Note: the PDK is modified. The flow below ran on IHP SG13G2 with a modified .lib file, in which the cells' delays, pin capacitances and power were randomly rescaled. The results are therefore not those of the original IHP SG13G2. The other PDK files (.lef, .gds, wire RC) are unchanged.

File: config.mk
export PLATFORM = ihp-sg13g2
export DESIGN_NAME = paicore_send_mc
export DESIGN_NICKNAME = d
export VERILOG_FILES = /design/src/rtl/paicore_pkg.sv /design/src/rtl/paicore_send_ch.sv /design/src/rtl/paicore_send_mc.sv
export SDC_FILE = /design/constraint.sdc
export NUM_CORES = 1
export LEC_CHECK = 0
export BUFFER_PORTS_ARGS = -buffer_cell sg13g2_buf_4
export CORE_AREA = 25 25 272 275
export CTS_BUF_LIST = sg13g2_buf_8
export DETAILED_ROUTE_END_ITERATION = 12
export DIE_AREA = 0 0 297 300
export GPL_ROUTABILITY_DRIVEN = 0
export LIB_FILES = /design/modified/sg13g2_stdcell_typ_1p20V_25C.lib
export PLACE_DENSITY = 0.75
export SLEW_MARGIN = 20
export SYNTH_ARGS = -nofsm -noshare
export SYNTH_HDL_FRONTEND = slang
export SYNTH_HIERARCHICAL = 1
export SYNTH_SLANG_ARGS = --single-unit
export TNS_END_PERCENT = 10
File: constraint.sdc
create_clock -name clk -period 2 [get_ports clk]
set_input_delay 0 -clock clk [delete_from_list [all_inputs] [get_ports clk]]
set_output_delay 0 -clock clk [all_outputs]
set_load 0.01 [all_outputs]
File: src/rtl/paicore_pkg.sv
// Shared types for the PAICORE multi-channel sender: channel FSM states and
// the words-per-beat helper used to size per-channel word counters.
package paicore_pkg;

  typedef enum logic [1:0] {
    CH_IDLE = 2'd0,
    CH_REQ  = 2'd1,
    CH_REL  = 2'd2
  } ch_state_e;

  function automatic int words_per_beat(input int dw, input int pw);
    return dw / pw;
  endfunction

endpackage

File: src/rtl/paicore_send_ch.sv
// One four-phase request/acknowledge channel: holds a beat and sends it MSW first.
// Optional acknowledge watchdog enabled by PAICORE_SEND_TIMEOUT_EN.
module paicore_send_ch
  import paicore_pkg::*;
#(
  parameter int DATA_WIDTH  = 64,
  parameter int PW          = 32,
  parameter int TIMEOUT_CYC = 1024
) (
  input  logic                  clk,
  input  logic                  rst,
  input  logic                  load_i,
  input  logic [DATA_WIDTH-1:0] beat_i,
  input  logic                  ack_s_i,
  output logic                  req_o,
  output logic [PW-1:0]         dout_o,
  output logic                  idle_o,
  output logic                  tmo_o
);

  localparam int WPB = words_per_beat(DATA_WIDTH, PW);
  localparam int WCW = (WPB > 1) ? $clog2(WPB) : 1;

  ch_state_e             state_q, state_d;
  logic [DATA_WIDTH-1:0] beat_q, beat_d;
  logic [WCW-1:0]        wcnt_q, wcnt_d;
  logic                  tmo_fire;

`ifdef PAICORE_SEND_TIMEOUT_EN
  // Counts cycles spent in the current handshake phase; restarts on every transition.
  logic [31:0] wd_q, wd_d;
  assign tmo_fire = (state_q != CH_IDLE) && (wd_q == 32'(TIMEOUT_CYC - 1));
  always_comb wd_d = (state_q == CH_IDLE || state_d != state_q) ? '0 : wd_q + 32'd1;
  always_ff @(posedge clk) begin
    if (rst) wd_q <= '0;
    else     wd_q <= wd_d;
  end
`else
  assign tmo_fire = 1'b0;
`endif

  always_ff @(posedge clk) begin
    if (rst) begin
      state_q <= CH_IDLE;
      beat_q  <= '0;
      wcnt_q  <= '0;
    end else begin
      state_q <= state_d;
      beat_q  <= beat_d;
      wcnt_q  <= wcnt_d;
    end
  end

  always_comb begin
    state_d = state_q;
    beat_d  = beat_q;
    wcnt_d  = wcnt_q;
    case (state_q)
      CH_IDLE: if (load_i) begin
        beat_d  = beat_i;
        wcnt_d  = '0;
        state_d = CH_REQ;
      end
      CH_REQ: if (ack_s_i) state_d = CH_REL;
      CH_REL: if (!ack_s_i) begin
        if (wcnt_q == WCW'(WPB - 1)) begin
          state_d = CH_IDLE;
        end else begin
          // Next word moves into the top slot that drives dout.
          beat_d  = beat_q << PW;
          wcnt_d  = wcnt_q + WCW'(1);
          state_d = CH_REQ;
        end
      end
      default: state_d = CH_IDLE;
    endcase
    if (tmo_fire) state_d = CH_IDLE;
  end

  always_comb begin
    req_o  = (state_q == CH_REQ);
    idle_o = (state_q == CH_IDLE);
    dout_o = beat_q[DATA_WIDTH-1 -: PW];
    tmo_o  = tmo_fire;
  end

endmodule

File: src/rtl/paicore_send_mc.sv
// AXI-Stream to CH-way four-phase handshake sender with round-robin beat dispatch.
// Define PAICORE_SEND_TIMEOUT_EN to enable per-channel ack watchdog and err flags.
module paicore_send_mc
  import paicore_pkg::*;
#(
  parameter int CH          = 4,
  parameter int DATA_WIDTH  = 64,
  parameter int PW          = 32,
  parameter int TIMEOUT_CYC = 1024
) (
  input  logic                  clk,
  input  logic                  rst,
  input  logic [CH-1:0]         ch_mask,
  input  logic [31:0]           send_len,
  input  logic                  i_clr,
  input  logic [DATA_WIDTH-1:0] s_axis_tdata,
  input  logic                  s_axis_tvalid,
  input  logic                  s_axis_tlast,
  output logic                  s_axis_tready,
  output logic [CH-1:0]         request,
  output logic [CH*PW-1:0]      dout,
  input  logic [CH-1:0]         acknowledge,
  output logic [31:0]           data_cnt,
  output logic [31:0]           tlast_cnt,
  output logic                  o_tx_done,
  output logic [CH-1:0]         err
);

  localparam int PTR_W = (CH > 1) ? $clog2(CH) : 1;

  // Nearest set mask bit strictly after 'from', wrapping; 'from' itself is the last resort.
  function automatic logic [PTR_W-1:0] next_set(input logic [CH-1:0] m, input logic [PTR_W-1:0] from);
    int idx;
    next_set = from;
    for (int k = CH; k >= 1; k--) begin
      idx = (int'(from) + k) % CH;
      if (m[idx]) next_set = PTR_W'(idx);
    end
  endfunction

  logic [CH-1:0]    ack_m_q, ack_s_q, idle, tmo;
  logic [PTR_W-1:0] ptr_q, ptr_d;
  logic [31:0]      data_cnt_q, tlast_cnt_q;
  logic             fired_q, done_q, done_d, accept;

  assign s_axis_tready = !rst && (|ch_mask) && ch_mask[ptr_q] && idle[ptr_q];
  assign accept        = s_axis_tvalid && s_axis_tready;

  always_comb begin
    ptr_d = ptr_q;
    if (accept || ((|ch_mask) && !ch_mask[ptr_q])) ptr_d = next_set(ch_mask, ptr_q);
  end

  assign done_d = !fired_q && !i_clr && (send_len != 32'd0) && (data_cnt_q == send_len) && (&idle);

  always_ff @(posedge clk) begin
    if (rst) begin
      ack_m_q     <= '0;
      ack_s_q     <= '0;
      ptr_q       <= next_set(ch_mask, PTR_W'(CH - 1));
      data_cnt_q  <= '0;
      tlast_cnt_q <= '0;
      fired_q     <= 1'b0;
      done_q      <= 1'b0;
    end else begin
      ack_m_q <= acknowledge;
      ack_s_q <= ack_m_q;
      ptr_q   <= ptr_d;
      if (i_clr) begin
        data_cnt_q  <= {31'd0, accept};
        tlast_cnt_q <= {31'd0, accept && s_axis_tlast};
      end else begin
        if (accept)                 data_cnt_q  <= data_cnt_q + 32'd1;
        if (accept && s_axis_tlast) tlast_cnt_q <= tlast_cnt_q + 32'd1;
      end
      fired_q <= i_clr ? 1'b0 : (fired_q | done_d);
      done_q  <= done_d;
    end
  end

  for (genvar g = 0; g < CH; g++) begin : g_ch
    paicore_send_ch #(
      .DATA_WIDTH (DATA_WIDTH),
      .PW         (PW),
      .TIMEOUT_CYC(TIMEOUT_CYC)
    ) u_ch (
      .clk    (clk),
      .rst    (rst),
      .load_i (accept && (ptr_q == PTR_W'(g))),
      .beat_i (s_axis_tdata),
      .ack_s_i(ack_s_q[g]),
      .req_o  (request[g]),
      .dout_o (dout[g*PW +: PW]),
      .idle_o (idle[g]),
      .tmo_o  (tmo[g])
    );
  end

`ifdef PAICORE_SEND_TIMEOUT_EN
  logic [CH-1:0] err_q;
  always_ff @(posedge clk) begin
    if (rst)        err_q <= '0;
    else if (i_clr) err_q <= tmo;
    else            err_q <= err_q | tmo;
  end
  assign err = err_q;
`else
  logic unused_tmo;
  assign unused_tmo = |tmo;
  assign err        = '0;
`endif

  assign data_cnt  = data_cnt_q;
  assign tlast_cnt = tlast_cnt_q;
  assign o_tx_done = done_q;

endmodule

File: ihp-sg13g2_excerpts/config.mk
# Excerpt of ihp-sg13g2/config.mk
# The design's config.mk overrides what is set with ?=.
export DONT_USE_CELLS += \
sg13g2_lgcp_1 \
sg13g2_sighold \
sg13g2_slgcp_1 \
sg13g2_dfrbp_2
export IO_PLACER_V ?= Metal2
export IO_PLACER_H ?= Metal3
export MIN_ROUTING_LAYER    ?= Metal2
export MAX_ROUTING_LAYER    ?= Metal5
File: ihp-sg13g2_excerpts/tech.lef
# Excerpt of ihp-sg13g2/lef/sg13g2_tech.lef
LAYER Metal2
  TYPE ROUTING ;
  DIRECTION VERTICAL ;
  PITCH 0.48 ;
  WIDTH 0.20 ;
END Metal2
LAYER Metal3
  TYPE ROUTING ;
  DIRECTION HORIZONTAL ;
  PITCH 0.42 ;
  WIDTH 0.20 ;
END Metal3
LAYER Metal4
  TYPE ROUTING ;
  DIRECTION VERTICAL ;
  PITCH 0.48 ;
  WIDTH 0.20 ;
END Metal4
LAYER Metal5
  TYPE ROUTING ;
  DIRECTION HORIZONTAL ;
  PITCH 0.42 ;
  WIDTH 0.20 ;
END Metal5
# Excerpt of ihp-sg13g2/lef/sg13g2_stdcell.lef
SITE CoreSite
  CLASS CORE ;
  SIZE 0.48 BY 3.78 ;
END CoreSite
File: ihp-sg13g2_excerpts/setRC.tcl
# Excerpt of ihp-sg13g2/setRC.tcl
# Resistance in kohm and capacitance in pF, per um of wire. Final timing uses extracted values instead.
set_layer_rc -layer Metal2 -resistance 2.53519E-03 -capacitance 1.69121E-04
set_layer_rc -layer Metal3 -resistance 1.54329E-03 -capacitance 1.82832E-04
set_layer_rc -layer Metal4 -resistance 6.31424E-04 -capacitance 1.66454E-04
set_layer_rc -layer Metal5 -resistance 6.84051E-04 -capacitance 8.57431E-05
set_wire_rc -signal -resistance 2.07259E-03 -capacitance 1.73072E-04
set_wire_rc -clock -resistance 2.48603E-03 -capacitance 1.44812E-04
File: ihp-sg13g2_excerpts/modified/cells.lib
/* Modified .lib (not the original IHP SG13G2 values) */
/* Excerpt of the modified library that the flow read. It holds, for a selection of cell families,
   the type with the most instances after synthesis of run 1. Some cells of the worst setup path
   after layout of run 1 are included. Some of that path's arcs have their delay table, with only
   the index points near the path's slews and loads. Of an arc's conditions, only those that set its
   delay on the path are kept. The other tables are samples, cut to their first index points. Other
   cells, attributes and tables are omitted. */
/* /design/modified/sg13g2_stdcell_typ_1p20V_25C.lib (modified) */
library (sg13g2_stdcell_typ_1p20V_25C) {
  delay_model : table_lookup;
  capacitive_load_unit (1,pf);
  leakage_power_unit : "1pW";
  time_unit : "1ns";
  voltage_unit : "1V";
  nom_voltage : 1.2;
  power_lut_template (POWER_7x7ds1) {
    variable_1 : input_transition_time;
    variable_2 : total_output_net_capacitance;
  }
  lu_table_template (TIMING_DELAY_7x7ds1) {
    variable_1 : input_net_transition;
    variable_2 : total_output_net_capacitance;
  }
  power_lut_template (passive_POWER_7x1ds1) {
    variable_1 : input_transition_time;
  }
  cell (sg13g2_a21oi_1) {
    area : 9.072;
    cell_leakage_power : 85.8578;
    pin (Y) {
      direction : "output";
      function : "!((A1*A2)+B1)";
    }
    pin (A1) {
      direction : "input";
      capacitance : 0.0029235;
    }
    pin (A2) {
      direction : "input";
      capacitance : 0.00295801;
    }
    pin (B1) {
      direction : "input";
      capacitance : 0.00279194;
    }
  }
  cell (sg13g2_a22oi_1) {
    area : 10.8486;
    pin (Y) {
      direction : "output";
      function : "!((A1*A2)+(B1*B2))";
      timing () {
        related_pin : "A1";
        timing_sense : negative_unate;
        timing_type : combinational;
        when : "(A2 * B1)";
        cell_rise (TIMING_DELAY_7x7ds1) {
          index_1 ("0.0186, 0.0966");
          index_2 ("0.001, 0.0234");
          values ( \
            "0.0410972, 0.141018", \
            "0.0623413, 0.166331" \
          );
        }
      }
      timing () {
        related_pin : "B1";
        timing_sense : negative_unate;
        timing_type : combinational;
        when : "(A1 * !A2)";
        cell_fall (TIMING_DELAY_7x7ds1) {
          index_1 ("0.0966, 0.174");
          index_2 ("0.001, 0.0234");
          values ( \
            "0.0494562, 0.129029", \
            "0.0613697, 0.153031" \
          );
        }
      }
    }
    pin (A1) {
      direction : "input";
      capacitance : 0.0030105;
    }
    pin (A2) {
      direction : "input";
      capacitance : 0.00300282;
    }
    pin (B1) {
      direction : "input";
      capacitance : 0.00294673;
    }
    pin (B2) {
      direction : "input";
      capacitance : 0.00292493;
    }
  }
  cell (sg13g2_and2_1) {
    area : 9.072;
    cell_leakage_power : 105.96;
    pin (X) {
      direction : "output";
      function : "(A*B)";
    }
    pin (A) {
      direction : "input";
      capacitance : 0.00305107;
    }
    pin (B) {
      direction : "input";
      capacitance : 0.00304334;
    }
  }
  cell (sg13g2_and3_1) {
    area : 12.7008;
    pin (X) {
      direction : "output";
      function : "(A*B*C)";
      timing () {
        related_pin : "C";
        timing_sense : positive_unate;
        timing_type : combinational;
        cell_fall (TIMING_DELAY_7x7ds1) {
          index_1 ("0.0186, 0.0966, 0.174");
          index_2 ("0.001, 0.0234");
          values ( \
            "0.0525348, 0.0971341", \
            "0.0817745, 0.12692", \
            "0.101591, 0.14778" \
          );
        }
      }
    }
    pin (A) {
      direction : "input";
      capacitance : 0.00304286;
    }
    pin (B) {
      direction : "input";
      capacitance : 0.00301729;
    }
    pin (C) {
      direction : "input";
      capacitance : 0.00302698;
    }
  }
  cell (sg13g2_buf_1) {
    area : 7.2576;
    cell_leakage_power : 77.2219;
    pin (X) {
      direction : "output";
      function : "A";
      timing () {
        related_pin : "A";
        timing_sense : positive_unate;
        timing_type : combinational;
        cell_rise (TIMING_DELAY_7x7ds1) {
          index_1 ("0.0186, 0.0966, 0.174, 0.3294, 0.6408");
          index_2 ("0.0234, 0.039, 0.0648, 0.108");
          values ( \
            "0.0957114, 0.13188, 0.19158, 0.291304", \
            "0.123859, 0.160086, 0.219693, 0.31957", \
            "0.141747, 0.177905, 0.237612, 0.337355", \
            "0.168244, 0.204334, 0.263772, 0.363398", \
            "0.206677, 0.242457, 0.301819, 0.401075" \
          );
        }
      }
      internal_power () {
        related_pin : "A";
        rise_power (POWER_7x7ds1) {
          index_1 ("0.0186, 0.0966, 0.174");
          index_2 ("0.001, 0.0234");
          values ( \
            "0.00742875, 0.00796175", \
            "0.00707597, 0.00751284", \
            "0.00712535, 0.00744584" \
          );
        }
      }
    }
    pin (A) {
      direction : "input";
      capacitance : 0.00255763;
    }
  }
  cell (sg13g2_dfrbpq_1) {
    area : 48.9888;
    cell_leakage_power : 234.837;
    pin (Q) {
      direction : "output";
      function : "IQ";
      timing () {
        related_pin : "CLK";
        timing_sense : non_unate;
        timing_type : rising_edge;
        cell_rise (TIMING_DELAY_7x7ds1) {
          index_1 ("0.0186, 0.0966");
          index_2 ("0.039, 0.0648, 0.108");
          values ( \
            "0.286062, 0.363681, 0.492787", \
            "0.327385, 0.404618, 0.533808" \
          );
        }
      }
    }
    pin (CLK) {
      direction : "input";
      capacitance : 0.00265889;
      internal_power () {
        rise_power (passive_POWER_7x1ds1) {
          index_1 ("0.0186, 0.0966");
          values ( \
            "0.0107154, 0.0103407" \
          );
        }
      }
    }
    pin (D) {
      direction : "input";
      capacitance : 0.00136284;
    }
    pin (RESET_B) {
      direction : "input";
      capacitance : 0.00488319;
    }
    ff (IQ,IQN) {
      clear : "RESET_B'";
      clocked_on : "CLK";
      next_state : "D";
    }
  }
  cell (sg13g2_inv_1) {
    area : 5.4432;
    cell_leakage_power : 32.7617;
    pin (Y) {
      direction : "output";
      function : "!(A)";
      timing () {
        related_pin : "A";
        timing_sense : negative_unate;
        timing_type : combinational;
        cell_rise (TIMING_DELAY_7x7ds1) {
          index_1 ("0.0186, 0.0966");
          index_2 ("0.001, 0.0234");
          values ( \
            "0.0183026, 0.0755582", \
            "0.0354517, 0.113367" \
          );
        }
      }
      internal_power () {
        related_pin : "A";
        rise_power (POWER_7x7ds1) {
          index_1 ("0.0186, 0.0966");
          index_2 ("0.001, 0.0234, 0.039");
          values ( \
            "0.00235347, 0.00302642, 0.00301717", \
            "0.00235278, 0.00265182, 0.00277064" \
          );
        }
      }
    }
    pin (A) {
      direction : "input";
      capacitance : 0.00338359;
    }
  }
  cell (sg13g2_mux2_1) {
    area : 18.144;
    cell_leakage_power : 204.461;
    pin (X) {
      direction : "output";
      function : "(!S*A0)+(S*A1)";
      timing () {
        related_pin : "A0";
        timing_sense : positive_unate;
        timing_type : combinational;
        cell_rise (TIMING_DELAY_7x7ds1) {
          index_1 ("0.0186, 0.0966");
          index_2 ("0.001, 0.0234");
          values ( \
            "0.0754296, 0.142855", \
            "0.109336, 0.177079" \
          );
        }
      }
    }
    pin (A0) {
      direction : "input";
      capacitance : 0.00222444;
    }
    pin (A1) {
      direction : "input";
      capacitance : 0.00230769;
    }
    pin (S) {
      direction : "input";
      capacitance : 0.00404025;
    }
  }
  cell (sg13g2_nand2_1) {
    area : 7.2576;
    cell_leakage_power : 33.3107;
    pin (Y) {
      direction : "output";
      function : "!(A*B)";
      timing () {
        related_pin : "A";
        timing_sense : negative_unate;
        timing_type : combinational;
        cell_rise (TIMING_DELAY_7x7ds1) {
          index_1 ("0.0186, 0.0966");
          index_2 ("0.001, 0.0234");
          values ( \
            "0.0204462, 0.0781743", \
            "0.039335, 0.116562" \
          );
        }
      }
    }
    pin (A) {
      direction : "input";
      capacitance : 0.00300137;
    }
    pin (B) {
      direction : "input";
      capacitance : 0.00309724;
    }
  }
  cell (sg13g2_nor2_1) {
    area : 7.2576;
    cell_leakage_power : 41.4618;
    pin (Y) {
      direction : "output";
      function : "!(A+B)";
      timing () {
        related_pin : "A";
        timing_sense : negative_unate;
        timing_type : combinational;
        cell_fall (TIMING_DELAY_7x7ds1) {
          index_1 ("0.0966, 0.174, 0.3294");
          index_2 ("0.001, 0.0234");
          values ( \
            "0.0498936, 0.11955", \
            "0.0645175, 0.153886", \
            "0.0840901, 0.205688" \
          );
        }
      }
    }
    pin (A) {
      direction : "input";
      capacitance : 0.00322312;
    }
    pin (B) {
      direction : "input";
      capacitance : 0.0030942;
    }
  }
  cell (sg13g2_o21ai_1) {
    area : 9.072;
    cell_leakage_power : 94.98;
    pin (Y) {
      direction : "output";
      function : "!((A1+A2)*B1)";
      timing () {
        related_pin : "A1";
        timing_sense : negative_unate;
        timing_type : combinational;
        cell_rise (TIMING_DELAY_7x7ds1) {
          index_1 ("0.0186, 0.0966");
          index_2 ("0.001, 0.0234, 0.039");
          values ( \
            "0.0668415, 0.223627, 0.330984", \
            "0.0953483, 0.256032, 0.363672" \
          );
        }
      }
    }
    pin (A1) {
      direction : "input";
      capacitance : 0.00350641;
    }
    pin (A2) {
      direction : "input";
      capacitance : 0.00347422;
    }
    pin (B1) {
      direction : "input";
      capacitance : 0.00333802;
    }
  }
  cell (sg13g2_or4_1) {
    area : 14.5152;
    cell_leakage_power : 69.501;
    pin (X) {
      direction : "output";
      function : "(A+B+C+D)";
      timing () {
        related_pin : "A";
        timing_sense : positive_unate;
        timing_type : combinational;
        cell_rise (TIMING_DELAY_7x7ds1) {
          index_1 ("0.0186, 0.0966");
          index_2 ("0.001, 0.0234, 0.039");
          values ( \
            "0.0668745, 0.135819, 0.179562", \
            "0.109524, 0.178317, 0.222075" \
          );
        }
      }
    }
    pin (A) {
      direction : "input";
      capacitance : 0.00245846;
    }
    pin (B) {
      direction : "input";
      capacitance : 0.00237229;
    }
    pin (C) {
      direction : "input";
      capacitance : 0.00234117;
    }
    pin (D) {
      direction : "input";
      capacitance : 0.00226318;
    }
  }
  cell (sg13g2_tiehi) {
    area : 7.2576;
    cell_leakage_power : 34.259;
    pin (L_HI) {
      direction : "output";
      function : "1";
    }
  }
  cell (sg13g2_xor2_1) {
    area : 14.5152;
    cell_leakage_power : 72.0786;
    pin (X) {
      direction : "output";
      function : "(A^B)";
      timing () {
        related_pin : "A";
        timing_sense : non_unate;
        timing_type : combinational;
        cell_rise (TIMING_DELAY_7x7ds1) {
          index_1 ("0.0186, 0.0966, 0.174");
          index_2 ("0.001, 0.0234, 0.039");
          values ( \
            "0.0557899, 0.181134, 0.266981", \
            "0.0829726, 0.212579, 0.298706", \
            "0.0996075, 0.239048, 0.325897" \
          );
        }
      }
    }
    pin (A) {
      direction : "input";
      capacitance : 0.00505584;
    }
    pin (B) {
      direction : "input";
      capacitance : 0.00451934;
    }
  }
}
The following results are with the modified .lib, not the original.
# Word-level counts from Yosys, hierarchy flattened
# Cells that the tools add are included.
[totals]
register_bits = 344
in_bits = 109
out_inout_bits = 202
elab_cells = 203
[classes]
add_sub_neg = 10
magnitude_cmp = 5
n_eq_ne = 28
mux = 81
bitwise = 5
reduce_logical = 53
[op_table]
columns = ["op", "n"]
rows = [
  ["two-way mux 64 bit", 12],
  ["case mux 64 bit (2 select lines)", 4],
  ["adder 32 x 1 -> 32 bit, second input constant", 2],
  ["two-way mux 2 bit", 20],
  ["equality test 32 bit", 1],
  ["nonzero test 32 bit", 1],
  ["two-way mux 1 bit", 31],
  ["!= test 2 bit, second input constant", 12],
  ["case mux 2 bit (3 select lines)", 4],
  ["AND reduction 3 bit", 8],
  ["AND reduction 4 bit", 5],
  ["less-than comparator 3 x 4 -> 1 bit, second input constant", 4],
  ["logical AND 1 bit", 14],
  ["nonzero test 2 bit", 7],
  ["binary-select mux 1 bit (select 2 bit)", 6],
  ["equality test 2 bit, second input constant", 6],
  ["equality test 2 x 1 -> 1 bit, second input constant", 5],
  ["logical NOT 2 bit", 5],
  ["OR reduction 2 bit", 5],
  ["!= test 2 x 1 -> 1 bit, second input constant", 4],
  ["case mux 1 bit (2 select lines)", 4],
  ["nonzero test 5 bit", 1],
  ["adder 1 bit, second input constant", 4],
  ["adder 2 x 1 -> 2 bit, second input constant", 2],
  ["other kinds (8)", 15],
]

# Logic depth before layout (Yosys ltp)
# Gate-level depths: netlist of run 1.
[depth]
depth_word = 12
depth_mapped = 15

# Cells and area by module
# The synthesis of run 1 kept the hierarchy.
[by_module_without_submodules]
columns = ["mod", "n_inst", "cells_per_inst", "area_per_inst_um2", "seq_area_each_um2"]
rows = [
  ["paicore_send_ch", 4, 344, 5692.3, 3282.2],
  ["paicore_send_mc", 1, 495, 8026.9, 3723.1],
]

# Worst setup path after synthesis of run 1
# No wires, ideal clock.
[synth_path]
kind = "reg2reg"
start = "register g_ch[0].u_ch.state_q[1]"
end = "register g_ch[3].u_ch.beat_q[10]"
setup_ns = 0.124
t_arrival_ns = 1.551
t_required_ns = 1.876
path_slack_ns = 0.325
stages_incl_launch_ff = 16
n_path_buf = 6
period_less_slack_ns = 1.675
cell_sequence = "dfrbpq_1 buf_2 buf_1 nor2_1 mux2_1 a22oi_1 buf_2 nor3_2 buf_2 and3_1 nand2b_1 buf_2 nor3_2 buf_1 a22oi_1 inv_1"
[synth_between]
elab_chain_len = 8
[synth_rtl]
columns = ["element", "line", "source"]
rows = [
  ["from (decl)", "paicore_send_ch.sv:24", "ch_state_e state_q, state_d;"],
  ["from (signal assigned)", "paicore_send_ch.sv:48", "state_q <= state_d;"],
  ["logical NOT 2 bit", "paicore_send_ch.sv:82", "idle_o = (state_q == CH_IDLE);"],
  ["net idle[0]", "paicore_send_mc.sv:41", "logic [CH-1:0] ack_m_q, ack_s_q, idle, tmo;"],
  ["binary-select mux 1 bit (select 2 bit)", "paicore_send_mc.sv:46", "assign s_axis_tready = !rst && (|ch_mask) && ch_mask[ptr_q] && idle[ptr_q];"],
  ["two-way mux 1 bit (not written as such)", "paicore_send_mc.sv:46", ""],
  ["logical AND 1 bit", "paicore_send_mc.sv:46", ""],
  ["logical AND 1 bit", "paicore_send_mc.sv:47", "assign accept = s_axis_tvalid && s_axis_tready;"],
  ["logical AND 1 bit", "paicore_send_mc.sv:89", ".load_i (accept && (ptr_q == PTR_W'(g))),"],
  ["!= test 2 x 1 -> 1 bit (no source line)", "--", ""],
  ["AND reduction 4 bit (no source line)", "--", ""],
  ["to (signal assigned)", "paicore_send_ch.sv:49", "beat_q <= beat_d;"],
  ["to (decl)", "paicore_send_ch.sv:25", "logic [DATA_WIDTH-1:0] beat_q, beat_d;"],
]
# The timed path passes the listed nets, and every way through them passes these cells. The select of a mux whose other input is x is not followed.
# A chain may end at the register's enable or synchronous reset.

# Worst setup path in the final report of run 1
[layout_path]
start = "register ptr_q[0]"
end = "register g_ch[3].u_ch.beat_q[2]"
[layout_between]
elab_chain_len = 8
word_cells_on_any_way = 11
[layout_rtl]
columns = ["element", "line", "source"]
rows = [
  ["from (decl)", "paicore_send_mc.sv:42", "logic [PTR_W-1:0] ptr_q, ptr_d;"],
  ["from (signal assigned)", "paicore_send_mc.sv:60", "ptr_q <= next_set(ch_mask, PTR_W'(CH - 1));"],
  ["from (signal assigned)", "paicore_send_mc.sv:68", "ptr_q <= ptr_d;"],
  ["binary-select mux 1 bit (select 2 bit)", "paicore_send_mc.sv:46", ""],
  ["two-way mux 1 bit (not written as such)", "paicore_send_mc.sv:46", ""],
  ["logical AND 1 bit (2 in a row)", "paicore_send_mc.sv:46", ""],
  ["logical AND 1 bit", "paicore_send_mc.sv:47", ""],
  ["logical AND 1 bit (*)", "paicore_send_mc.sv:89", ""],
  ["!= test 2 x 1 -> 1 bit (no source line) (*)", "--", ""],
  ["AND reduction 4 bit (no source line) (*)", "--", ""],
]
# Every way passes the cells marked *; elsewhere a longest branch is shown, timed or not. The select of a mux whose other input is x is not followed.

# The excerpt's cells in the synthesized netlist of run 1
[synth_cell_usage]
columns = ["lib_cell", "n", "total_area_um2"]
rows = [
  ["dfrbpq_1", 344, 16852.1],
  ["inv_1", 288, 1567.6],
  ["buf_1", 237, 1720.1],
  ["a21oi_1", 143, 1297.3],
  ["o21ai_1", 143, 1297.3],
  ["a22oi_1", 133, 1442.9],
  ["nor2_1", 96, 696.7],
  ["xor2_1", 65, 943.5],
  ["nand2_1", 28, 203.2],
  ["and2_1", 18, 163.3],
  ["mux2_1", 7, 127.0],
  ["and3_1", 5, 63.5],
  ["tiehi", 5, 36.3],
  ["or4_1", 3, 43.5],
  ["types not in the excerpt (18)", 356, 4341.9],
  ["total", 1871, 30796.2],
]

# Worst setup path after layout of run 1, arc by arc
# With extracted wires. A load is pins plus wire; the timer also models wire resistance, so a delay can differ from the table's value at that load.
[layout_launch]
kind = "reg2reg"
launch_clk_at_ns = 0.2437
[layout_path_arcs]
columns = ["lib_cell", "pins", "edges", "input_wire_delay_ns", "in_slew_ns", "load_pF", "arc_delay_ns"]
rows = [
  ["dfrbpq_1", "CLK -> Q", "rise -> rise", 0.0000, 0.0240, 0.0537, 0.3326],
  ["nor2_1", "A -> Y", "rise -> fall", 0.0010, 0.2397, 0.0108, 0.1178],
  ["a22oi_1", "A1 -> Y", "fall -> rise", 0.0001, 0.0800, 0.0082, 0.0908],
  ["buf_1", "A -> X", "rise -> rise", 0.0001, 0.0798, 0.0318, 0.1371],
  ["nor3_2", "C -> Y", "rise -> fall", 0.0004, 0.1125, 0.0200, 0.0775],
  ["and3_1", "C -> X", "fall -> fall", 0.0002, 0.0608, 0.0112, 0.0887],
  ["nor2b_1", "B_N -> Y", "fall -> fall", 0.0001, 0.0348, 0.0076, 0.0794],
  ["a221oi_1", "A1 -> Y", "fall -> rise", 0.0000, 0.0468, 0.0583, 0.4750],
  ["buf_1", "A -> X", "rise -> rise", 0.0014, 0.5840, 0.0456, 0.2498],
  ["a22oi_1", "B1 -> Y", "rise -> fall", 0.0016, 0.1599, 0.0061, 0.0797],
  ["inv_1", "A -> Y", "fall -> rise", 0.0001, 0.0582, 0.0037, 0.0350],
]
[layout_capture]
t_arrival_ns = 2.0120
t_required_ns = 2.1208
path_slack_ns = 0.1088

The following results are with the modified .lib, not the original.
==> qor_table.md, run 1 <==
| Stage | Quantity | This run |
|---|---|---|
| grt | Total routing resource utilization after global routing | 11.23% |
| sta | Max-slew headroom at the worst pin | 76.71% |
| critical path | Critical path class | register to register |
| finish | Antenna diodes | 0 |
| sta | Setup ws final | 108.8 ps |
| finish | Multi-input logic area | 0.01017 sq mm |
| sta | Fmax | 528.8 MHz |
| synth | Mapped Area | 0.03074 sq mm |
| routing | Antenna Violating Nets Remaining | 0 |
| routing | Number of iterations in the first detailed-routing pass | 5 |
| sta | Pins over their fanout limit | 0 |
| floorplan | Count of pins on the block boundary | 311 |
| cts | Post-CTS sizing | 0 |
| cts | Skew-Pair Late Insertion Delay | 250 ps |
| routing | Post-DR wirelength/cell | 30.70 um |
| routing | Remaining DRCs | 0 |
| finish | Area taken by flip-flops and latches | 0.01685 sq mm |
| grt | Wire length of the first global-routing pass | 115200 um |
| run | Count of max-cap constraint violations | 0 |
| sta | Hold violation count in the final report | 0 |
| sta | Final Max Tran Viols | 0 |
| finish | Final core area utilization | 65.36% |
| sta | Setup repair after global routing missed its margin | true |
| floorplan | Starting density of the core | 50.81% |
| power | Total power divided by cell area | 418.9 mW/mm^2 |
| finish | Net total in the final layout | 2667 |
| synth | Number of warnings printed during yosys synthesis | 7 |
| floorplan | Die area | 0.08910 sq mm |
| routing | Total Wirelength | 78610 um |
| sta | Minimum period implied by the final worst setup slack | 1891 ps |
| place | Number of instances in the placed design | 2430 |
| sta | Skew final | 11.61 ps |
| finish | Final Instance Count excl. Fillers | 2561 |
| grt | Total global routing overflow | 0 |
| sta | Final number of setup-violating endpoints | 0 |
| critical path | Endpoint type of the worst setup path | register |
| cts | Master cell of the clock root buffer | sg13g2_buf_8 |
| finish | Synthesis-to-layout area growth | 28.62% |
| routing | Via count | 15262 |
| place | Worst setup slack before clock tree synthesis | 120.3 ps |
| outcome | Result of the run | finished clean |
| cts | Num CTS Buffers | 52 |
| grt | Number of antenna violations at the first check in global routing | 0 |
| grt | Vias in the first global route | 15246 |
| cts | Sinks on the clock net | 344 |
| critical path | Crit path largest cell delay | 480 ps |
| routing | Initial DRC Count | 1175 |
| floorplan | CORE AREA | 0.06050 sq mm |
| cts | Clock tree from TritonCTS | built |
| critical path | Slowest-stage cell, CP | sg13g2_a221oi_1 |
| power | Static leakage power | 930.0 nW |
| synth | Number of standard cells after synthesis | 1863 |
| synth | Synthesized area per cell | 16.50 sq um |
| critical path | WP data arrival | 2010 ps |
| cts | # H-tree levels | 3 |
| cts | CTS Buffer Depth | 3 |
| sta | Slew of the pin with the lowest slew margin | 584.0 ps |
| floorplan | Well-tap cell count | 0 |
| critical path | Data required time of the worst path | 2120 ps |
| routing | Via-to-Cell Ratio | 5.959 |
| floorplan | Number of placement rows | 65 |
| finish | Share of post-route cells with drive strength above 1 | 14.72% |
| place | HPWL reported at the end of detailed placement | 63020 um |
| grt | Largest net degree at the start of global routing | 9 |
| power | Peak supply drop | 15.22 mV |
| critical path | Cell-by-cell listing of the critical path | nor2_1, a22oi_1, buf_1, nor3_2, and3_1, nor2b_1, a221oi_1, buf_1, a22oi_1, inv_1 |
| floorplan | Die H | 300 um |
| sta | Final worst-path cycle share | 94.56% |
| place | Count of buffers inserted at the top-level ports | 306 |
| cts | Clock input transition at the sequential cells of the worst setup and hold paths | 30 ps |
| finish | Layout filler cell count | 2954 |
| floorplan | Die X-Extent | 297 um |
| worst hold path | Path category of the worst min-delay check | input pin to register |
| critical path | Maximum fanout along the worst path | 8 |
| critical path | Category of the worst setup path launch point | register |
[power breakdown]
part / total (W) / switching, W / internal (W)
Clock: 0.00447 / 0.00174 / 0.00273
Combinational: 0.00221 / 0.00110 / 0.00111
Sequential: 0.00988 / 0.000218 / 0.00966
Total: 0.0166 / 0.00305 / 0.0135
[through the flow]
step / hold WS (ps) / power [W] / area (sq um) / TNS, ps
after floorplan: 91.24 / 0.01108 / 33230 / 0
final: 47.82 / 0.01656 / 39540 / 0
after global routing: 26.30 / 0.01703 / 39540 / -6.964
after global placement: 149.1 / 0.01197 / 37010 / 0
after CTS: 15.80 / 0.01656 / 39520 / 0
after detailed placement: 148.7 / 0.01202 / 37010 / 0
[sequential cells by signal, summed over array words and instances, names as in the netlist]
name	cells
o_tx_done	1
g_ch.u_ch/wcnt_q	4
tlast_cnt	32
data_cnt	32
ptr_q	2
ack_s_q	4
g_ch.u_ch/state_q	8
fired_q	1
ack_m_q	4
g_ch.u_ch/beat_q	256
[final cells by class]
cell class                 instances  share of cell area, %
inverter                         288                  3.965
clock buffer                      57                  3.400
multi-input combinational        946                  25.71
tie                              348                  6.387
sequential                       344                  42.62
timing repair buffer             578                  17.92
[metal layers]
layer	wire length [um]	vias up	global-route usage, %
Metal2	38170	7089	26.64
Metal5	55	-	0
Metal4	3786	6	0.3767
Metal3	36600	565	18.73
Metal1	-	7602	-
[worst paths after layout]
| check | end | slack, ps | depth (start not counted) | startpoint |
|---|---|---|---|---|
| worst min-delay path | ptr_q[0] | 50 | 4 | ch_mask[0] |
| worst max-delay path | g_ch[3].u_ch/beat_q[2] | 110 | 10 | ptr_q[0] |
| worst max register to register | g_ch[3].u_ch/beat_q[2] | 110 | 10 | ptr_q[0] |
| worst min register to register | ack_s_q[0] | 270 | 1 | ack_m_q[0] |
[critical path: cells and delay by family, from the launching register on]
family                 cells  cell delay (ps)
buffers and inverters      3              430
DFF                        1              330
AOI/OAI and AO/OA          3              650
and+or+nand+nor            4              370
[cells in the final DEF (no fill, tap or decap), drive strengths merged, types with 5 or more instances in the layout]
cell,n
a22oi,133
buf,564
nand3,26
tiehi,344
a21oi,143
xnor2,29
nor2b,21
nor3,24
dlygate4sd3,71
nor4,21
nand4,27
and3,5
a221oi,132
xor2,65
and2,18
inv,288
nor2,96
and4,6
nand2,28
mux2,7
nand2b,10
o21ai,143
dfrbpq,344
[what timing repair did]
action,CTS,global route
setup buffers,0,3
endpoints found under the hold margin,253,0
endpoints found under the setup margin,0,18
hold buffers,71,0
Note: power is estimated with default switching activity, not from simulation.
==> run 2: changes to the inputs <==
CORE_AREA = 25 25 257 260   (was 25 25 272 275)
DIE_AREA = 0 0 282 285   (was 0 0 297 300)
GPL_TIMING_DRIVEN = 0   (was default)
PLACE_DENSITY = 0.83   (was 0.75)
The following results are with the modified .lib, not the original.
==> run 2 against run 1 <==
Net effect:
- the run now ends with negative setup slack unresolved
- cell count up 10%
- sequential power is 0.4% lower
- global-route usage grew 2.8 points
- core utilization grew 14 points
- first-iteration DRC count is 38% higher
- clock power barely moved
- sequential share of layout area down 3.0 points
- via count up 14%
- clock skew fell by 0.75 ps
- critical path type unchanged
==> qor_table.md, run 2 (same netlist as run 1, synthesis figures left out) <==
| Stage | Quantity | This run |
|---|---|---|
| floorplan | Number of placement rows | 61 |
| floorplan | Starting density of the core | 57.63% |
| critical path | Slowest-stage cell, CP | sg13g2_dfrbpq_2 |
| place | Count of buffers inserted at the top-level ports | 305 |
| power | Total power divided by cell area | 404.4 mW/mm^2 |
| critical path | Worst reg2reg path startpoint | g_ch[0].u_ch/state_q[1] |
| outcome | Violated checks | negative setup slack |
| grt | Total global routing overflow | 0 |
| grt | Largest net degree at the start of global routing | 9 |
| critical path | WP data arrival | 2180 ps |
| outcome | Result of the run | finished, violations left |
| finish | Layout filler cell count | 1971 |
| finish | Net total in the final layout | 2922 |
| critical path | Library cell appearing most often on the critical path | sg13g2_buf_16 |
| finish | Max FFs per register | 256 |
| critical path | R2r endpoint | g_ch[0].u_ch/beat_q[10] |
| critical path | Setup slack of the most critical reg-to-reg path | -60 ps |
| power | Peak supply drop | 8.459 mV |
| routing | Via-to-Cell Ratio | 6.192 |
| floorplan | Count of pins on the block boundary | 311 |
| sta | Fmax | 485.1 MHz |
| worst hold path | Path category of the worst min-delay check | input pin to register |
| finish | Commonest non-fill, non-tap cell in the layout | sg13g2_tiehi |
| floorplan | Die H | 285 um |
| cts | Skew-Pair Late Insertion Delay | 250 ps |
| finish | Final cell area excluding filler cells | 0.04253 sq mm |
| critical path | Family with the most delay on the worst path | buffers and inverters |
| routing | Initial DRC Count | 1619 |
| critical path | Cell-by-cell listing of the critical path | buf_8, buf_16, buf_16, buf_16, nor2_2, mux2_1, a22oi_1, buf_4, nand3b_1, buf_2, nor3_2, nand2b_1, buf_8, nor3_2, buf_4, buf_8, buf_16, a22oi_1, inv_1 |
| sta | Skew final | 10.86 ps |
| power | Static leakage power | 628.5 nW |
| run | Count of max-cap constraint violations | 0 |
| sta | Final worst-path cycle share | 103.1% |
| worst hold path | End point of the most critical hold path | ptr_q[1] |
| cts | Master cell of the clock root buffer | sg13g2_buf_8 |
| routing | Post-DR wirelength/cell | 32.55 um |
| floorplan | CORE AREA | 0.05335 sq mm |
| critical path | Crit path largest cell delay | 210 ps |
| cts | Num CTS Buffers | 52 |
| finish | Share of post-route cells with drive strength above 1 | 18.43% |
| sta | Setup repair after global routing missed its margin | true |
| floorplan | Die area | 0.08037 sq mm |
| sta | Hold violation count in the final report | 0 |
| finish | Commonest non-fill, non-tap cells in the layout | sg13g2_tiehi, sg13g2_dfrbpq_1, sg13g2_buf_4 |
| place | Post-DP Area | 0.03856 sq mm |
| finish | Antenna diodes | 0 |
| sta | Minimum period implied by the final worst setup slack | 2062 ps |
| worst hold path | Hold Path Origin | rst |
| sta | Final Max Tran Viols | 0 |
| place | HPWL reported at the end of detailed placement | 68680 um |
| finish | Register containing the most flip-flops in the final layout | g_ch.u_ch/beat_q |
| sta | Pins over their fanout limit | 0 |
| routing | Via count | 17437 |
| critical path | Endpoint type of the worst setup path | register |
| sta | Final hold slack | 52.95 ps |
| routing | Total Wirelength | 91670 um |
| critical path | Cell depth of the worst flop-to-flop path | 19 |
| sta | Max-slew headroom at the worst pin | 87.40% |
| critical path | Maximum fanout along the worst path | 8 |
| critical path | Number of cells on the critical path | 19 |
| routing | Remaining DRCs | 0 |
| cts | CTS Buffer Depth | 3 |
| critical path | Data required time of the worst path | 2120 ps |
| grt | Number of antenna violations at the first check in global routing | 0 |
| cts | Clock tree from TritonCTS | built |
| sta | Setup ws final | -61.52 ps |
| critical path | Critical path buffers and inverters | 11 |
| grt | Total routing resource utilization after global routing | 14.00% |
| finish | Synthesis-to-layout area growth | 38.33% |
| routing | Antenna Violating Nets Remaining | 0 |
| sta | Final number of setup-violating endpoints | 20 |
| worst hold path | Cell count of the worst hold path | 4 |
| cts | Clock input transition at the sequential cells of the worst setup and hold paths | 30 ps |
| critical path | Critical path class | register to register |
| critical path | Category of the worst setup path launch point | register |
| sta | Slew of the pin with the lowest slew margin | 316.0 ps |
| cts | # H-tree levels | 3 |
| grt | Vias in the first global route | 16636 |
| cts | Sinks on the clock net | 344 |
| floorplan | Die X-Extent | 282 um |
| routing | Number of iterations in the first detailed-routing pass | 5 |
| grt | Wire length of the first global-routing pass | 129500 um |
| floorplan | Well-tap cell count | 0 |
## run 2: cell types whose count changed in the layout (fill, tap and decap cells not counted), moves of 3 or more
cell,change
sg13g2_buf_1,+128
sg13g2_buf_16,+8
sg13g2_buf_2,+65
sg13g2_buf_4,+24
sg13g2_buf_8,+27
sg13g2_dfrbpq_1,-5
sg13g2_dfrbpq_2,+5
sg13g2_dlygate4sd3_1,+3
sg13g2_nor2_1,-6
sg13g2_nor2_2,+6
sg13g2_nor2b_1,-3
sg13g2_nor2b_2,+3
## run 2: timing repair
item,4_1_cts,5_1_grt
setup buffers,33,26
resized for setup,120,82
pin swaps,9,45
hold buffers,74,0
hold endpoints to repair,248,0
setup endpoints to repair,289,262
## run 2: power by group
group | internal, W | switching [W]
clock | 0.00273 | 0.00176
sequential | 0.00966 | 0.000176
combinational | 0.00150 | 0.00136
## run 2: layout make-up
class                      instances  area [sq um]  area share [%]
inverter                         288          1568           3.686
sequential                       344         16860           39.65
multi-input combinational        946         10230           24.05
tie                              348          2526           5.939
timing repair buffer             558          7622           17.92
buffer                           275          2379           5.593
clock buffer                      57          1344           3.161
## run 2: how the worst max path moves through the flow
stage | slack, ps | startpoint | end
after floorplan | 320 | g_ch[0].u_ch/state_q[1] | g_ch[3].u_ch/beat_q[10]
after global placement | -320 | g_ch[0].u_ch/state_q[1] | g_ch[0].u_ch/beat_q[26]
after detailed placement | -780 | g_ch[2].u_ch/state_q[1] | g_ch[3].u_ch/beat_q[25]
after CTS | -2 | g_ch[0].u_ch/state_q[0] | g_ch[0].u_ch/beat_q[8]
after global routing | -120 | g_ch[3].u_ch/state_q[1] | g_ch[0].u_ch/beat_q[10]
final | -60 | g_ch[0].u_ch/state_q[1] | g_ch[0].u_ch/beat_q[10]
## run 2: metal layers
metal | part of all wire [%] | wire length, um | track usage [%] | vias to the layer above
Metal1 | - | - | - | 8126
Metal2 | 47 | 43450 | 34.37 | 8052
Metal3 | 41 | 37880 | 20.77 | 1217
Metal4 | 11 | 10040 | 2.595 | 42
Metal5 | 0.34 | 311 | 0.004235 | -
## run 2: worst register-to-register path: stages (launching register included)
cell and delay (ps):
sg13g2_dfrbpq_2 210, sg13g2_buf_8 70, sg13g2_buf_16 60, sg13g2_buf_16 60, sg13g2_buf_16 60, sg13g2_nor2_2 90, sg13g2_mux2_1 120, sg13g2_a22oi_1 70
sg13g2_buf_4 90, sg13g2_nand3b_1 90, sg13g2_buf_2 100, sg13g2_nor3_2 160, sg13g2_nand2b_1 140, sg13g2_buf_8 110, sg13g2_nor3_2 110, sg13g2_buf_4 130
sg13g2_buf_8 70, sg13g2_buf_16 60, sg13g2_a22oi_1 70, sg13g2_inv_1 50
## run 2: stage by stage
stage	TNS [ps]	setup WS [ps]	power, W	util, %	std cells
floorplan	0	324.9	0.01108	-	2205
finish	-446.4	-61.52	0.01720	79.72	2816
global placement	-32320	-322.7	0.01209	70.58	2510
CTS	-1.757	-1.757	0.01696	78.33	2795
detailed placement	-125980	-784.0	0.01229	72.28	2635
global route	-4532	-123.6	0.01762	79.72	2816
==> run 3: changes to the inputs <==
CORE_AREA = 25 25 347 350   (was 25 25 257 260)
DIE_AREA = 0 0 372 375   (was 0 0 282 285)
PLACE_DENSITY = default   (was 0.83)
The following results are with the modified .lib, not the original.
==> run 3 against run 2 <==
Net effect:
- the run now ends clean
- non-clock buffer count up 21
- register-to-register slack better by 120 ps
- maximum frequency increased by 6.2%
- global-route usage shrank 5.4 points
- worst setup slack better by 120 ps
- core utilization decreased by 38 points
- largest cell class unchanged
- largest power group unchanged
==> qor_table.md, run 3 (same netlist as run 1, synthesis figures left out) <==
| Stage | Quantity | This run |
|---|---|---|
| sta | Final worst-path cycle share | 97.02% |
| critical path | Critical path class | register to register |
| routing | Via-to-Cell Ratio | 5.743 |
| outcome | Result of the run | finished clean |
| routing | Initial DRC Count | 1081 |
| place | Worst setup slack before clock tree synthesis | -989.0 ps |
| finish | Share of post-route cells with drive strength above 1 | 19.15% |
| power | Peak supply drop | 7.782 mV |
| sta | Minimum period implied by the final worst setup slack | 1940 ps |
| floorplan | Well-tap cell count | 0 |
| cts | Sinks on the clock net | 344 |
| grt | Total global routing overflow | 0 |
| power | Total power divided by cell area | 403.0 mW/mm^2 |
| sta | Pins over their fanout limit | 0 |
| finish | Final core area utilization | 41.90% |
| critical path | WP data arrival | 2080 ps |
| cts | Clock tree from TritonCTS | built |
| finish | Commonest non-fill, non-tap cell in the layout | sg13g2_buf_4 |
| grt | Largest net degree at the start of global routing | 9 |
| sta | Hold violation count in the final report | 0 |
| floorplan | Count of pins on the block boundary | 311 |
| floorplan | Die H | 375 um |
| floorplan | Number of placement rows | 85 |
| grt | Vias in the first global route | 16681 |
| sta | Skew final | 8.810 ps |
| critical path | Cell depth of the worst flop-to-flop path | 21 |
| run | Count of max-cap constraint violations | 0 |
| sta | Final Max Tran Viols | 0 |
| finish | Max FFs per register | 256 |
| finish | Commonest non-fill, non-tap cells in the layout | sg13g2_buf_4, sg13g2_tiehi, sg13g2_dfrbpq_1 |
| grt | Number of antenna violations at the first check in global routing | 0 |
| sta | Slew of the pin with the lowest slew margin | 345.2 ps |
| sta | Final number of setup-violating endpoints | 0 |
| sta | Max-slew headroom at the worst pin | 86.23% |
| sta | Final hold slack | 68.98 ps |
| critical path | Maximum fanout along the worst path | 8 |
| sta | Setup repair after global routing missed its margin | true |
| cts | CTS Buffer Depth | 3 |
| routing | Total Wirelength | 94780 um |
| cts | Clock input transition at the sequential cells of the worst setup and hold paths | 30 ps |
| power | Static leakage power | 2390 nW |
| finish | Antenna diodes | 0 |
| cts | # H-tree levels | 3 |
| cts | Master cell of the clock root buffer | sg13g2_buf_8 |
| routing | Remaining DRCs | 0 |
| finish | Final cell area excluding filler cells | 0.04323 sq mm |
| power | Total power of the final layout | 0.01742 W |
| place | Count of buffers inserted at the top-level ports | 305 |
| routing | Post-DR wirelength/cell | 33.37 um |
| routing | Via count | 16311 |
| finish | Net total in the final layout | 2944 |
| floorplan | CORE AREA | 0.1032 sq mm |
| routing | Number of iterations in the first detailed-routing pass | 5 |
| worst hold path | Cell count of the worst hold path | 5 |
| finish | Register containing the most flip-flops in the final layout | g_ch.u_ch/beat_q |
| sta | Setup ws final | 59.51 ps |
| critical path | Data required time of the worst path | 2140 ps |
| critical path | Category of the worst setup path launch point | register |
| cts | Num CTS Buffers | 53 |
| floorplan | Starting density of the core | 29.80% |
| floorplan | Die X-Extent | 372 um |
| floorplan | Die area | 0.1395 sq mm |
| cts | Skew-Pair Late Insertion Delay | 260 ps |
| critical path | Endpoint type of the worst setup path | register |
| place | Post-DP Area | 0.03856 sq mm |
| worst hold path | Path category of the worst min-delay check | input pin to register |
| sta | Fmax | 515.3 MHz |
| grt | Total routing resource utilization after global routing | 8.635% |
| grt | Wire length of the first global-routing pass | 134500 um |
| routing | Antenna Violating Nets Remaining | 0 |
| finish | Synthesis-to-layout area growth | 40.62% |
| place | HPWL reported at the end of detailed placement | 75640 um |
[run 3: cell types whose count changed in the layout (fill, tap and decap cells not counted), sizes merged]
cell	change
buf	+19
inv	+3
dlygate4sd3	+2
[run 3: where the power goes]
| part | internal (W) | switching (W) |
|---|---|---|
| Sequential | 0.00966 | 0.000172 |
| Combinational | 0.00162 | 0.00137 |
| Clock | 0.00275 | 0.00185 |
| Total | 0.0140 | 0.00340 |
[run 3: metal layers]
| layer | wire (um) | global-route usage (%) | vias up |
|---|---|---|---|
| Metal5 | 113 | 0.1175 | - |
| Metal4 | 3681 | 0.3351 | 12 |
| Metal3 | 45850 | 15.02 | 531 |
| Metal2 | 45140 | 19.43 | 7591 |
| Metal1 | - | - | 8177 |
[run 3: repair_timing]
action / in CTS / in global routing
endpoints found under the setup margin: 302 / 245
hold buffers: 76 / 0
pin swaps: 14 / 74
setup buffers: 57 / 29
cloned: 0 / 0
resized for setup: 160 / 121
endpoints found under the hold margin: 263 / 0
[run 3: layout make-up]
type	count	area, sq um
fillers	6340	59950
flip-flops and latches	344	16860
multi-input cells	946	10230
repair buffers	580	8094
plain buffers	274	2580
tie cells	348	2526
inverters	288	1568
clock buffers	57	1344
clock inverters	3	23.59
[run 3: stage by stage]
step | std cells | TNS, ps
floorplan | 2205 | 0
global route | 2840 | -6280
global placement | 2510 | -79430
finish | 2840 | 0
CTS | 2824 | -20.77
detailed placement | 2635 | -169410
[run 3: path summary, 6_finish.rpt]
kind / from / to / slack (ps)
max reg2reg: g_ch[0].u_ch/state_q[1] / g_ch[3].u_ch/beat_q[24] / 60
min reg2reg: ack_m_q[3] / ack_s_q[3] / 280
min: ch_mask[1] / ptr_q[1] / 70
max: g_ch[0].u_ch/state_q[1] / g_ch[3].u_ch/beat_q[24] / 60
[run 3: worst max-delay path, stage by stage, from the launching register on]
cell and delay [ps]:
sg13g2_dfrbpq_2 210, sg13g2_buf_8 70, sg13g2_buf_16 60, sg13g2_buf_16 60, sg13g2_buf_16 60, sg13g2_nor2_2 70, sg13g2_buf_1 70, sg13g2_mux2_1 100
sg13g2_a22oi_1 60, sg13g2_buf_4 80, sg13g2_nor3_2 110, sg13g2_buf_2 100, sg13g2_buf_8 60, sg13g2_and3_2 120, sg13g2_nand2b_1 80, sg13g2_buf_8 80
sg13g2_nor3_2 110, sg13g2_buf_2 120, sg13g2_buf_8 80, sg13g2_buf_16 60, sg13g2_a22oi_1 50, sg13g2_inv_1 30
